[src/rtl/reg_read_stage_pkg.sv]
// Shared pipeline definitions: datapath widths, handshake state encodings
// common to every pipe stage, and the "no bypass" register index.
package reg_read_stage_pkg;

    localparam int XLEN    = 32;
    localparam int REG_IDX = 5;

    localparam logic [REG_IDX-1:0] NO_BYPASS = '0;

    typedef enum logic [1:0] {
        IDLE     = 2'b00,
        WAIT_BEF = 2'b01,
        HOLD     = 2'b10
    } pipe_state_e;

endpackage

[src/rtl/reg_read_stage_operand_resolve.sv]
// Resolves one source operand against x0, the execute bypass, a pending
// producer, the writeback bypass and the register file; holds it once ready.
module operand_resolve #(
    parameter int XLEN    = reg_read_stage_pkg::XLEN,
    parameter int REG_IDX = reg_read_stage_pkg::REG_IDX
) (
    input  logic               clk,
    input  logic               rst,
    input  logic               load,
    input  logic               snoop,
    input  logic [REG_IDX-1:0] idx,
    input  logic [REG_IDX-1:0] bp_ex_idx,
    input  logic [XLEN-1:0]    bp_ex_val,
    input  logic [REG_IDX-1:0] pend_idx,
    input  logic [REG_IDX-1:0] bp_wb_idx,
    input  logic [XLEN-1:0]    bp_wb_val,
    input  logic [XLEN-1:0]    rf_val,
    output logic [XLEN-1:0]    val,
    output logic               rdy
);
    import reg_read_stage_pkg::*;

    logic [XLEN-1:0] res_val;
    logic            res_rdy;

    // Execute bypass is checked before the pending producer so it wins on a tie.
    always_comb begin
        res_val = rf_val;
        res_rdy = 1'b1;
        if (idx == NO_BYPASS) begin
            res_val = '0;
        end else if (idx == bp_ex_idx) begin
            res_val = bp_ex_val;
        end else if (idx == pend_idx) begin
            res_val = val;
            res_rdy = 1'b0;
        end else if (idx == bp_wb_idx) begin
            res_val = bp_wb_val;
        end
    end

    // A resolved operand is frozen until the next load; later writebacks are ignored.
    always_ff @(posedge clk) begin
        if (rst) begin
            val <= '0;
            rdy <= 1'b0;
        end else if (load || (snoop && !rdy)) begin
            rdy <= res_rdy;
            if (res_rdy) begin
                val <= res_val;
            end
        end
    end

endmodule

[src/rtl/reg_read_stage.sv]
// Operand-fetch stage between decode and execute: reads rs1/rs2, applies
// execute/writeback bypasses, and stalls on pending producers.
module reg_read_stage #(
    parameter int XLEN      = reg_read_stage_pkg::XLEN,
    parameter int REG_IDX   = reg_read_stage_pkg::REG_IDX,
    parameter int PAYLOAD_W = 64
) (
    input  logic                 clk,
    input  logic                 rst,
    input  logic                 startSig,
    input  logic                 beforePipReadyToSend,
    input  logic                 nextPipReadyToRcv,
    output logic                 curPipReadyToRcv,
    output logic                 curPipReadyToSend,
    input  logic [REG_IDX-1:0]   dec_rs1_idx,
    input  logic [REG_IDX-1:0]   dec_rs2_idx,
    input  logic [PAYLOAD_W-1:0] dec_payload,
    output logic [REG_IDX-1:0]   rf_rd_idx1,
    output logic [REG_IDX-1:0]   rf_rd_idx2,
    input  logic [XLEN-1:0]      rf_rd_val1,
    input  logic [XLEN-1:0]      rf_rd_val2,
    input  logic [REG_IDX-1:0]   bp_ex_idx,
    input  logic [XLEN-1:0]      bp_ex_val,
    input  logic [REG_IDX-1:0]   pend_idx,
    input  logic [REG_IDX-1:0]   bp_wb_idx,
    input  logic [XLEN-1:0]      bp_wb_val,
    output logic [XLEN-1:0]      op1_val,
    output logic [XLEN-1:0]      op2_val,
    output logic [REG_IDX-1:0]   op_rs1_idx,
    output logic [REG_IDX-1:0]   op_rs2_idx,
    output logic [PAYLOAD_W-1:0] op_payload
);
    import reg_read_stage_pkg::*;

    pipe_state_e          state;
    logic [REG_IDX-1:0]   rs1_q;
    logic [REG_IDX-1:0]   rs2_q;
    logic [PAYLOAD_W-1:0] payload_q;
    logic                 rdy1;
    logic                 rdy2;
    logic                 accept;
    logic                 snoop;
    logic                 handoff;

    assign curPipReadyToSend = (state == HOLD) && rdy1 && rdy2;
    assign handoff           = curPipReadyToSend && nextPipReadyToRcv;
    assign curPipReadyToRcv  = (state == WAIT_BEF) || handoff;

    // startSig forces an accept whenever decode has something, regardless of readiness.
    assign accept = startSig ? beforePipReadyToSend
                             : (curPipReadyToRcv && beforePipReadyToSend);
    assign snoop  = (state == HOLD) && !startSig;

    assign rf_rd_idx1 = accept ? dec_rs1_idx : rs1_q;
    assign rf_rd_idx2 = accept ? dec_rs2_idx : rs2_q;

    assign op_rs1_idx = rs1_q;
    assign op_rs2_idx = rs2_q;
    assign op_payload = payload_q;

    always_ff @(posedge clk) begin
        if (rst) begin
            state     <= IDLE;
            rs1_q     <= '0;
            rs2_q     <= '0;
            payload_q <= '0;
        end else begin
            if (accept) begin
                rs1_q     <= dec_rs1_idx;
                rs2_q     <= dec_rs2_idx;
                payload_q <= dec_payload;
            end
            if (startSig) begin
                state <= beforePipReadyToSend ? HOLD : WAIT_BEF;
            end else begin
                case (state)
                    IDLE:     state <= IDLE;
                    WAIT_BEF: state <= beforePipReadyToSend ? HOLD : WAIT_BEF;
                    HOLD: begin
                        if (handoff) begin
                            state <= beforePipReadyToSend ? HOLD : WAIT_BEF;
                        end
                    end
                    default:  state <= IDLE;
                endcase
            end
        end
    end

    operand_resolve #(.XLEN(XLEN), .REG_IDX(REG_IDX)) u_rs1 (
        .clk       (clk),
        .rst       (rst),
        .load      (accept),
        .snoop     (snoop),
        .idx       (rf_rd_idx1),
        .bp_ex_idx (bp_ex_idx),
        .bp_ex_val (bp_ex_val),
        .pend_idx  (pend_idx),
        .bp_wb_idx (bp_wb_idx),
        .bp_wb_val (bp_wb_val),
        .rf_val    (rf_rd_val1),
        .val       (op1_val),
        .rdy       (rdy1)
    );

    operand_resolve #(.XLEN(XLEN), .REG_IDX(REG_IDX)) u_rs2 (
        .clk       (clk),
        .rst       (rst),
        .load      (accept),
        .snoop     (snoop),
        .idx       (rf_rd_idx2),
        .bp_ex_idx (bp_ex_idx),
        .bp_ex_val (bp_ex_val),
        .pend_idx  (pend_idx),
        .bp_wb_idx (bp_wb_idx),
        .bp_wb_val (bp_wb_val),
        .rf_val    (rf_rd_val2),
        .val       (op2_val),
        .rdy       (rdy2)
    );

endmodule

[config.mk]
export PLATFORM = asap7
export DESIGN_NAME = reg_read_stage
export DESIGN_NICKNAME = d
export VERILOG_FILES = /design/src/rtl/reg_read_stage_pkg.sv /design/src/rtl/reg_read_stage_operand_resolve.sv /design/src/rtl/reg_read_stage.sv
export SDC_FILE = /design/constraint.sdc
export NUM_CORES = 1
export LEC_CHECK = 0
export ABC_AREA = 1
export BUFFER_PORTS_ARGS = -buffer_cell BUFx2_ASAP7_75t_R
export CAP_MARGIN = 5
export CORE_MARGIN = 1.2
export CORE_UTILIZATION = 45
export CORNER = TC
export CTS_BUF_LIST = BUFx8_ASAP7_75t_R
export DETAILED_ROUTE_END_ITERATION = 10
export HOLD_SLACK_MARGIN = 3.0
export PLACE_DENSITY = 0.72
export SYNTH_ARGS = -nofsm -noshare
export SYNTH_HDL_FRONTEND = slang
export SYNTH_SLANG_ARGS = --single-unit
[constraint.sdc]
# times in ps, capacitances in fF
create_clock -name clk -period 600 [get_ports clk]
set_input_delay 60 -clock clk [delete_from_list [all_inputs] [get_ports clk]]
set_output_delay 60 -clock clk [all_outputs]
set_load 5 [all_outputs]
==> metrics.md, run 1 <==
| Metric | Value |
|---|---|
| Status | finished, final reports clean |
| Post-cts sizing count | 0 |
| Initial core utilization | 45.7% |
| Total GRT Usage | 11.5% |
| Synth unique cells | 28 |
| First-pass GRT wire length | 5680 µm |
| Setup Viol. Count Final | 0 |
| Area grow syn2layout | 23.5% |
| Crit share post-route | 86.3% |
| Clk sink count | 142 |
| Via-to-Cell Ratio | 6.94 |
| Clock-pin transition on the worst setup and hold timing paths | 20 ps |
| Most frequent CP cell | OAI21x1 |
| Highest-delay cell along the critical path | DFFHQNx1 |
| Total setup buffers inserted after CTS | 0 |
| Largest net degree at the start of global routing | 65 |
| Syn nets | 1386 |
| Drt wl/cell | 2.33 µm |
| VDD IR-drop max | 1.82 mV |
| Initial DRC count | 123 |
| H-tree depth | 4 |
| CP top delay family | simple AND/OR/NAND/NOR gates |
| Layout cell share with drive strength beyond 1 | 42.9% |
| Port buffer count | 371 |
| Total Nets Final | 1716 |
| Setup crit end kind | flip-flop |
| RSZ-0062 raised after global routing | false |
| CP startpoint | state[0] |
| CTS tree | done |
| Post-synthesis sequential area ratio | 30.1% |
| Die width | 19.9 µm |
| Clock root buffer | BUFx8 |
| DP HPWL | 2960 µm |
| Max Cap Violations | 0 |
| Final Total Pwr | 902 µW |
| Synth Instances | 1164 |
| Min-delay src | dec_payload[28] |
| Detail Route Antenna Nets | 0 |
| RePlAce Congestion | 0.599 |
| Core area | 300 µm² |
| Worst min-delay path category | in2reg |
| Power density over the cells | 5320 mW/mm² |
| Multi-input logic area | 81.6 µm² |
| Ant. Diodes | 0 |
| Wire length on M3 | 1660 µm |
| Filler cells | 1697 |
| Worst Path Buf+Inv | 3 |
| Minimum clock period | 518 ps |
| Maximum clock path buffer count | 2 |
| Gr ovfl total | 0 |
| CTS buffer count | 17 |
| Post-cts hold buffer count | 0 |
| Leak | 149 nW |
| DIE HEIGHT | 19.9 µm |
| DIE AREA | 395 µm² |
| FF+latch count, synth | 142 |
| Synthesized area | 137 µm² |
| DR WL M4 | 580 µm |
| Number of global-route vias before repair | 10.6k |
| Pins Over Slew Limit | 0 |
| Peak Freq | 1930 MHz |
| Slew HR | 17.1% |
| CP arrival | 566 ps |
| Fin Setup TNS | 0 ps |
| Reg2reg start | state[0] |
| Yosys warns | 1 |
| Critical path class | reg2reg |
| Detailed-route DRC error count | 0 |
| DR pass1 iterations | 3 |
| Crit-path cells | INVx1 > NOR2x1 > NAND2x1 > OAI21x1 > BUFx6f > AOI21x1 > NOR2x2 > AND2x2 > OAI21x1 > NOR2x1 > BUFx6f > AND2x2 > OAI21x1 > AOI21x1 |
| CP Launch Type | flip-flop |
| Crit path required time | 648 ps |
| Leading cell type in the layout, fill and taps excluded | BUFx2 |
| Worst Tran Pin Value | 265 ps |
| Layout Skew | 4.98 ps |
| Most frequent cells in the layout | 370 x BUFx2, 176 x OAI21x1, 170 x NAND2x1 |
| CP Max Fanout | 64 |
| Clock Latency Late Sink | 66 ps |
| Sequential Area | 41.4 µm² |
| Site Rows | 64 |
| DRT M2 WL | 1340 µm |
| Fin. Hold Viols | 0 |
| Syn_area_per_cell | 0.118 µm² |
| # IOs | 372 |
| Vias | 11.3k |
| Crit-path max cell delay | 64 ps |
| Drt total wl | 3800 µm |
[registers in the layout, summed over array words and instances, names as in the netlist]
name        cells
op_rs2_idx      5
u_rs2.val      32
u_rs1.val      32
state           2
u_rs1.rdy       1
u_rs2.rdy       1
op_payload     64
op_rs1_idx      5
[cell families (layout without fill, tap and decap cells)]
logic type | Yosys count | count (layout) | synth area share, %
buffers and inverters | 252 | 595 | 10.5
XOR/XNOR | 6 | 6 | 0.721
flip-flops | 142 | 142 | 30.1
AO/OA/AOI/OAI | 464 | 464 | 38.0
AND/OR/NAND/NOR | 300 | 300 | 20.6
[worst paths after layout]
path	to	slack, ps	cells after the start
setup / recovery	u_rs2.val[18]	82	14
setup reg to reg	u_rs2.val[18]	82	14
hold / removal	op_payload[28]	15	2
hold reg to reg	u_rs2.val[2]	69	3
[metrics by stage]
step	hold slack [ps]	std cells	cell area [µm²]	utilization, %	setup slack (ps)
after floorplan	67.2	1164	137	-	165
after global placement	69.7	1603	164	54.4	97.7
after detailed placement	69.5	1603	164	54.4	93.4
after CTS	13.0	1635	170	56.5	90.5
after global routing	9.31	1635	170	56.5	60.7
final	14.6	1635	170	56.5	82.3
[area by class of cell]
type | count | share of cell area, %
timing repair buffer | 393 | 17.3
tap | 128 | 2.20
sequential | 142 | 24.4
clock buffer | 18 | 1.86
inverter | 170 | 4.42
clock inverter | 14 | 1.75
multi-input combinational | 770 | 48.1
[worst reg2reg max path: stages, from the launching register on]
cell      delay, ps
DFFHQNx1         64
INVx1            18
NOR2x1           22
NAND2x1          17
OAI21x1          57
BUFx6f           45
AOI21x1          20
NOR2x2           26
AND2x2           28
OAI21x1          12
NOR2x1           21
BUFx6f           40
AND2x2          104
OAI21x1          11
AOI21x1          15
[cell usage after synthesis (all sizes together)]
master    n  area [µm²]
OAI21   176        20.5
NAND2   172        15.2
INV     170        7.48
AOI21   152        17.7
DFFHQN  142        41.4
OA21    129        13.2
BUF      82        7.00
AND2     75        6.56
NOR2     30        3.03
NOR3     18        2.89
AO21      4       0.350
NAND3     4       0.642
XOR2      4       0.656
XNOR2     2       0.335
AND3      1      0.0875
AO22      1       0.131
AOI211    1       0.175
OA211     1       0.117
[report_power, final]
part           switching (mW)  total (mW)  internal [mW]
Combinational           0.204       0.319          0.115
Sequential            0.00793       0.324          0.316
Clock                   0.140       0.259          0.120
Total                   0.352       0.902          0.550
[per-layer routing]
metal	vias to the layer above	track usage, %	share of wire, %
M4	217	5.89	15
M1	4398	-	-
M7	-	0	0
M2	5918	25.1	35
M5	0	4.03	5.8
M3	810	21.3	44
M6	0	0	0
Note: power is estimated with default switching activity, not from simulation.
==> run 2: changes to the inputs <==
clock period = 670 ps   (was 600 ps; I/O delays follow)
==> metrics.md, run 2 (synthesized netlist as in run 1, its figures left out) <==
| Metric | Value |
|---|---|
| Status | finished, final reports clean |
| Leading cell type in the layout, fill and taps excluded | BUFx2 |
| CP arrival | 615 ps |
| Initial DRC count | 226 |
| Highest-delay cell along the critical path | BUFx3 |
| CP Max Fanout | 64 |
| First-pass GRT wire length | 5750 µm |
| Power density over the cells | 4730 mW/mm² |
| Final cell count without fillers | 1629 |
| CTS tree | done |
| DP HPWL | 2910 µm |
| Number of global-route vias before repair | 10.7k |
| DIE HEIGHT | 19.9 µm |
| Largest net degree at the start of global routing | 75 |
| Ant. Diodes | 0 |
| Layout cell share with drive strength beyond 1 | 42.6% |
| Maximum clock path buffer count | 2 |
| Worst Path Buf+Inv | 3 |
| Worst min-delay path category | in2reg |
| Detail Route Antenna Nets | 0 |
| DR WL M4 | 557 µm |
| Port buffer count | 371 |
| Crit path required time | 715 ps |
| DIE AREA | 395 µm² |
| Post-cts hold buffer count | 0 |
| Layout Skew | 5.91 ps |
| Core Util, Final | 56.1% |
| Filler cells | 1699 |
| Drt total wl | 3830 µm |
| Multi-input logic area | 81.6 µm² |
| Max Cap Violations | 0 |
| Leak | 147 nW |
| DP Cell Count | 1598 |
| Worst Tran Pin Value | 290 ps |
| Clock root buffer | BUFx8 |
| Pins Over Slew Limit | 0 |
| Site Rows | 64 |
| Total Nets Final | 1711 |
| Die width | 19.9 µm |
| Gr ovfl total | 0 |
| Hold Crit Depth | 2 |
| Detailed-route DRC error count | 0 |
| Minimum clock period | 569 ps |
| CP top delay family | simple AND/OR/NAND/NOR gates |
| Post-cts sizing count | 0 |
| Area grow syn2layout | 22.6% |
| Total GRT Usage | 11.6% |
| Final Total Pwr | 796 µW |
| RePlAce Congestion | 0.599 |
| Initial core utilization | 45.7% |
| Slew HR | 9.43% |
| Via-to-Cell Ratio | 6.99 |
| Core area | 300 µm² |
| Crit share post-route | 85.0% |
| Most frequent cells in the layout | 370 x BUFx2, 176 x OAI21x1, 170 x NAND2x1 |
| H-tree depth | 4 |
| Setup Viol. Count Final | 0 |
| VDD IR-drop max | 1.51 mV |
| # IOs | 372 |
| CP Launch Type | flip-flop |
| Worst setup margin | 101 ps |
| Place WS | 131 ps |
| Fin Setup TNS | 0 ps |
| Vias | 11.4k |
| Wire length on M3 | 1660 µm |
| Clock-pin transition on the worst setup and hold timing paths | 20 ps |
| Clock Latency Late Sink | 66 ps |
| DR pass1 iterations | 4 |
| Drt wl/cell | 2.35 µm |
| Crit path depth | 14 |
| Peak Freq | 1760 MHz |
| Sequential Area | 41.4 µm² |
| Fin. Hold Viols | 0 |
| Total setup buffers inserted after CTS | 0 |
| CTS buffer count | 17 |
| RSZ-0062 raised after global routing | false |
| Crit-path cells | INVx1 > NOR2x1 > OAI21x1 > INVx3 > NAND2x2 > NAND2x1 > NAND2x2 > XOR2x1 > NAND2x1 > NOR2x1 > BUFx3 > AND2x2 > OAI21x1 > AOI21x1 |
| Critical path class | reg2reg |
| Crit-path max cell delay | 69 ps |
| Setup crit end kind | flip-flop |
| DRT M2 WL | 1360 µm |
| Max FFs per register | 64 |
| FF-to-FF path depth | 14 |
| Clk sink count | 142 |
[run 2: worst paths after layout]
path / start / to / slack, ps
setup / recovery: state[0] / u_rs1.val[18] / 101
hold reg to reg: u_rs2.val[26] / u_rs2.val[26] / 70
setup reg to reg: state[0] / u_rs1.val[18] / 101
hold / removal: rst / u_rs1.val[16] / 18
[run 2: layout make-up]
| cell class | instances | area share, % |
|---|---|---|
| Inverter | 170 | 4.45 |
| Clock inverter | 14 | 1.53 |
| Multi-Input combinational cell | 770 | 48.4 |
| Tap cell | 128 | 2.22 |
| Clock buffer | 17 | 1.77 |
| Timing Repair Buffer | 388 | 17.0 |
| Sequential cell | 142 | 24.6 |
[run 2: power breakdown]
group          switching (mW)  leakage, nW  internal [mW]
sequential            0.00720         31.9          0.283
combinational           0.183          109          0.103
clock                   0.120         5.99         0.0999
[run 2: stage by stage]
step                      instance area, µm²  hold slack (ps)
after floorplan                          137             67.2
final                                    168             17.5
after global routing                     168             13.5
after CTS                                168             15.9
after detailed placement                 163             69.8
after global placement                   163             69.4
[run 2: metal layers]
metal / vias up / share of wire [%] / GRT usage [%]
M1: 4389 / - / -
M2: 5957 / 36 / 25.4
M3: 818 / 43 / 21.5
M4: 228 / 15 / 6.00
M5: 2 / 6.4 / 4.36
M6: 0 / 0 / 0
M7: - / 0 / 0
==> run 3: changes to the inputs <==
ABC_AREA = 0   (was 1)
PLACE_DENSITY = 0.76   (was 0.72)
clock period = 470 ps   (was 670 ps; I/O delays follow)
==> metrics.md, run 3 <==
| Metric | Value |
|---|---|
| Critical path class | reg2reg |
| Core Util, Final | 57.3% |
| Slew HR | 36.2% |
| Fin Setup TNS | 0 ps |
| Worst min-delay path category | in2reg |
| FF+latch count, synth | 142 |
| Ranking of synthesized cells by area | DFFHQNx1 33%, OR2x2 9.8%, OA211x2 8.3% |
| Max Cap Violations | 0 |
| Crit path required time | 513 ps |
| Pins Over Slew Limit | 0 |
| Die width | 19.0 µm |
| Power density over the cells | 6490 mW/mm² |
| CP Max Fanout | 23 |
| Yosys top cell by area | DFFHQNx1 |
| Syn_area_per_cell | 0.119 µm² |
| Initial DRC count | 292 |
| Hold Crit Depth | 2 |
| Synthesized area | 124 µm² |
| Worst hold endpoint | op_payload[50] |
| Sequential Area | 41.4 µm² |
| Clock root buffer | BUFx8 |
| Layout cell share with drive strength beyond 1 | 53.6% |
| Initial core utilization | 45.5% |
| Reg2reg start | u_rs2.rdy |
| Detailed-route DRC error count | 0 |
| Top_reg_cell synth | DFFHQNx1 |
| Post-synthesis sequential area ratio | 33.3% |
| Post-synth top area share | 33.3% |
| Clock Latency Late Sink | 64 ps |
| Fin. Hold Viols | 0 |
| DIE AREA | 362 µm² |
| Total Nets Final | 1599 |
| Ant. Diodes | 0 |
| Detail Route Antenna Nets | 0 |
| Crit share post-route | 98.0% |
| Largest net degree at the start of global routing | 67 |
| Clock-pin transition on the worst setup and hold timing paths | 18 ps |
| Leading cell type in the layout, fill and taps excluded | BUFx2 |
| Total setup buffers inserted after CTS | 0 |
| Site Rows | 61 |
| DR pass1 iterations | 4 |
| Layout Skew | 5.19 ps |
| FF-to-FF path depth | 9 |
| Synth Instances | 1042 |
| Top cells by instance count after synthesis | 169 x INVx1, 142 x DFFHQNx1, 140 x OR2x2 |
| Most frequent cells in the layout | 371 x BUFx2, 170 x INVx1, 142 x DFFHQNx1 |
| Number of global-route vias before repair | 10.3k |
| Min-delay src | dec_payload[50] |
| Minimum clock period | 460 ps |
| Max FFs per register | 64 |
| Port buffer count | 371 |
| Area grow syn2layout | 25.9% |
| Post-cts hold buffer count | 0 |
| Peak Freq | 2170 MHz |
| Maximum clock path buffer count | 2 |
| Synth unique cells | 36 |
| RSZ-0062 raised after global routing | false |
| CTS buffer count | 17 |
| Gr ovfl total | 0 |
| Status | finished, final reports clean |
| First-pass GRT wire length | 5570 µm |
| Syn nets | 1264 |
| Worst reg2reg endpoint | u_rs2.val[16] |
| CTS tree | done |
| Worst Tran Pin Value | 204 ps |
| # IOs | 372 |
| Leak | 143 nW |
| Core area | 273 µm² |
| Vias | 11.2k |
| H-tree depth | 4 |
| Total GRT Usage | 12.0% |
| DIE HEIGHT | 19.0 µm |
| CP arrival | 503 ps |
| Filler cells | 1540 |
| Yosys warns | 1 |
| RePlAce Congestion | 0.595 |
| Setup crit end kind | flip-flop |
| R2r setup slk | 10 ps |
| Count leader, synth | INVx1 |
| DP HPWL | 2840 µm |
| Post-cts sizing count | 0 |
| VDD IR-drop max | 3.19 mV |
| Clk sink count | 142 |
| Multi-input logic area | 68.8 µm² |
| Drt wl/cell | 2.48 µm |
| Drt total wl | 3760 µm |
| Setup Viol. Count Final | 0 |
| Asr flop ratio synth | 0% |
| CP Launch Type | flip-flop |
| Via-to-Cell Ratio | 7.42 |
==> run 3: per-layer routing <==
layer  track usage, %  wire, µm
M6                  0         0
M3               22.5      1680
M2               26.3      1260
M4               4.02       471
M5               6.61       345
M7                  0         0
==> run 3: logic make-up (layout without fill, tap and decap cells) <==
| logic type | after synthesis | in the layout | share of synthesized area [%] |
|---|---|---|---|
| buffers and inverters | 256 | 603 | 11.5 |
| DFF | 142 | 142 | 33.3 |
| xor gates and xnor gates | 11 | 11 | 1.44 |
| and+or+nand+nor | 299 | 299 | 22.3 |
| AOI/OAI and AO/OA | 334 | 335 | 31.5 |
==> run 3: stage by stage <==
step / power (mW) / cell area (µm²) / hold slack, ps / setup slack (ps) / cells
2_1_floorplan: 0.638 / 124 / 64.4 / 27.7 / 1042
3_3_place_gp: 0.727 / 152 / 63.1 / 20.4 / 1479
3_5_place_dp: 0.729 / 152 / 63.4 / 18.2 / 1479
4_1_cts: 1.02 / 156 / 12.7 / 19.8 / 1511
5_1_grt: 1.04 / 156 / 10.5 / 1.70 / 1512
6_report: 1.02 / 156 / 14.2 / 9.57 / 1512
==> run 3: worst max path at each step <==
stage | start | to | cells after the start
finish | u_rs2.rdy | u_rs2.val[16] | 9
global placement | nextPipReadyToRcv | u_rs1.val[4] | 10
global route | u_rs2.rdy | u_rs2.val[19] | 9
floorplan | state[0] | u_rs2.val[10] | 12
CTS | u_rs2.rdy | u_rs2.val[20] | 9
detailed placement | nextPipReadyToRcv | u_rs1.val[3] | 10
==> run 3: cell type report <==
cell class | count | area share (%)
sequential | 142 | 26.5
multi-input combinational | 645 | 44.0
tap | 122 | 2.27
clock buffer | 17 | 1.90
inverter | 169 | 4.73
clock inverter | 15 | 1.16
timing repair buffer | 402 | 19.5
==> run 3: report_power, final <==
part | internal, mW | total [mW] | leakage, nW | switching, mW
Combinational | 0.139 | 0.311 | 106 | 0.172
Sequential | 0.395 | 0.406 | 31.8 | 0.0110
Clock | 0.140 | 0.299 | 5.72 | 0.160
==> run 3: critical path, cell delays in order, from the launching register on <==
cell,delay (ps)
DFFHQNx1,71
OR5x1,80
OA211x2,65
OA21x2,28
OR4x2,51
NOR2x2,15
BUFx6f,28
AOI211x1,29
OR4x1,44
AOI21x1,13
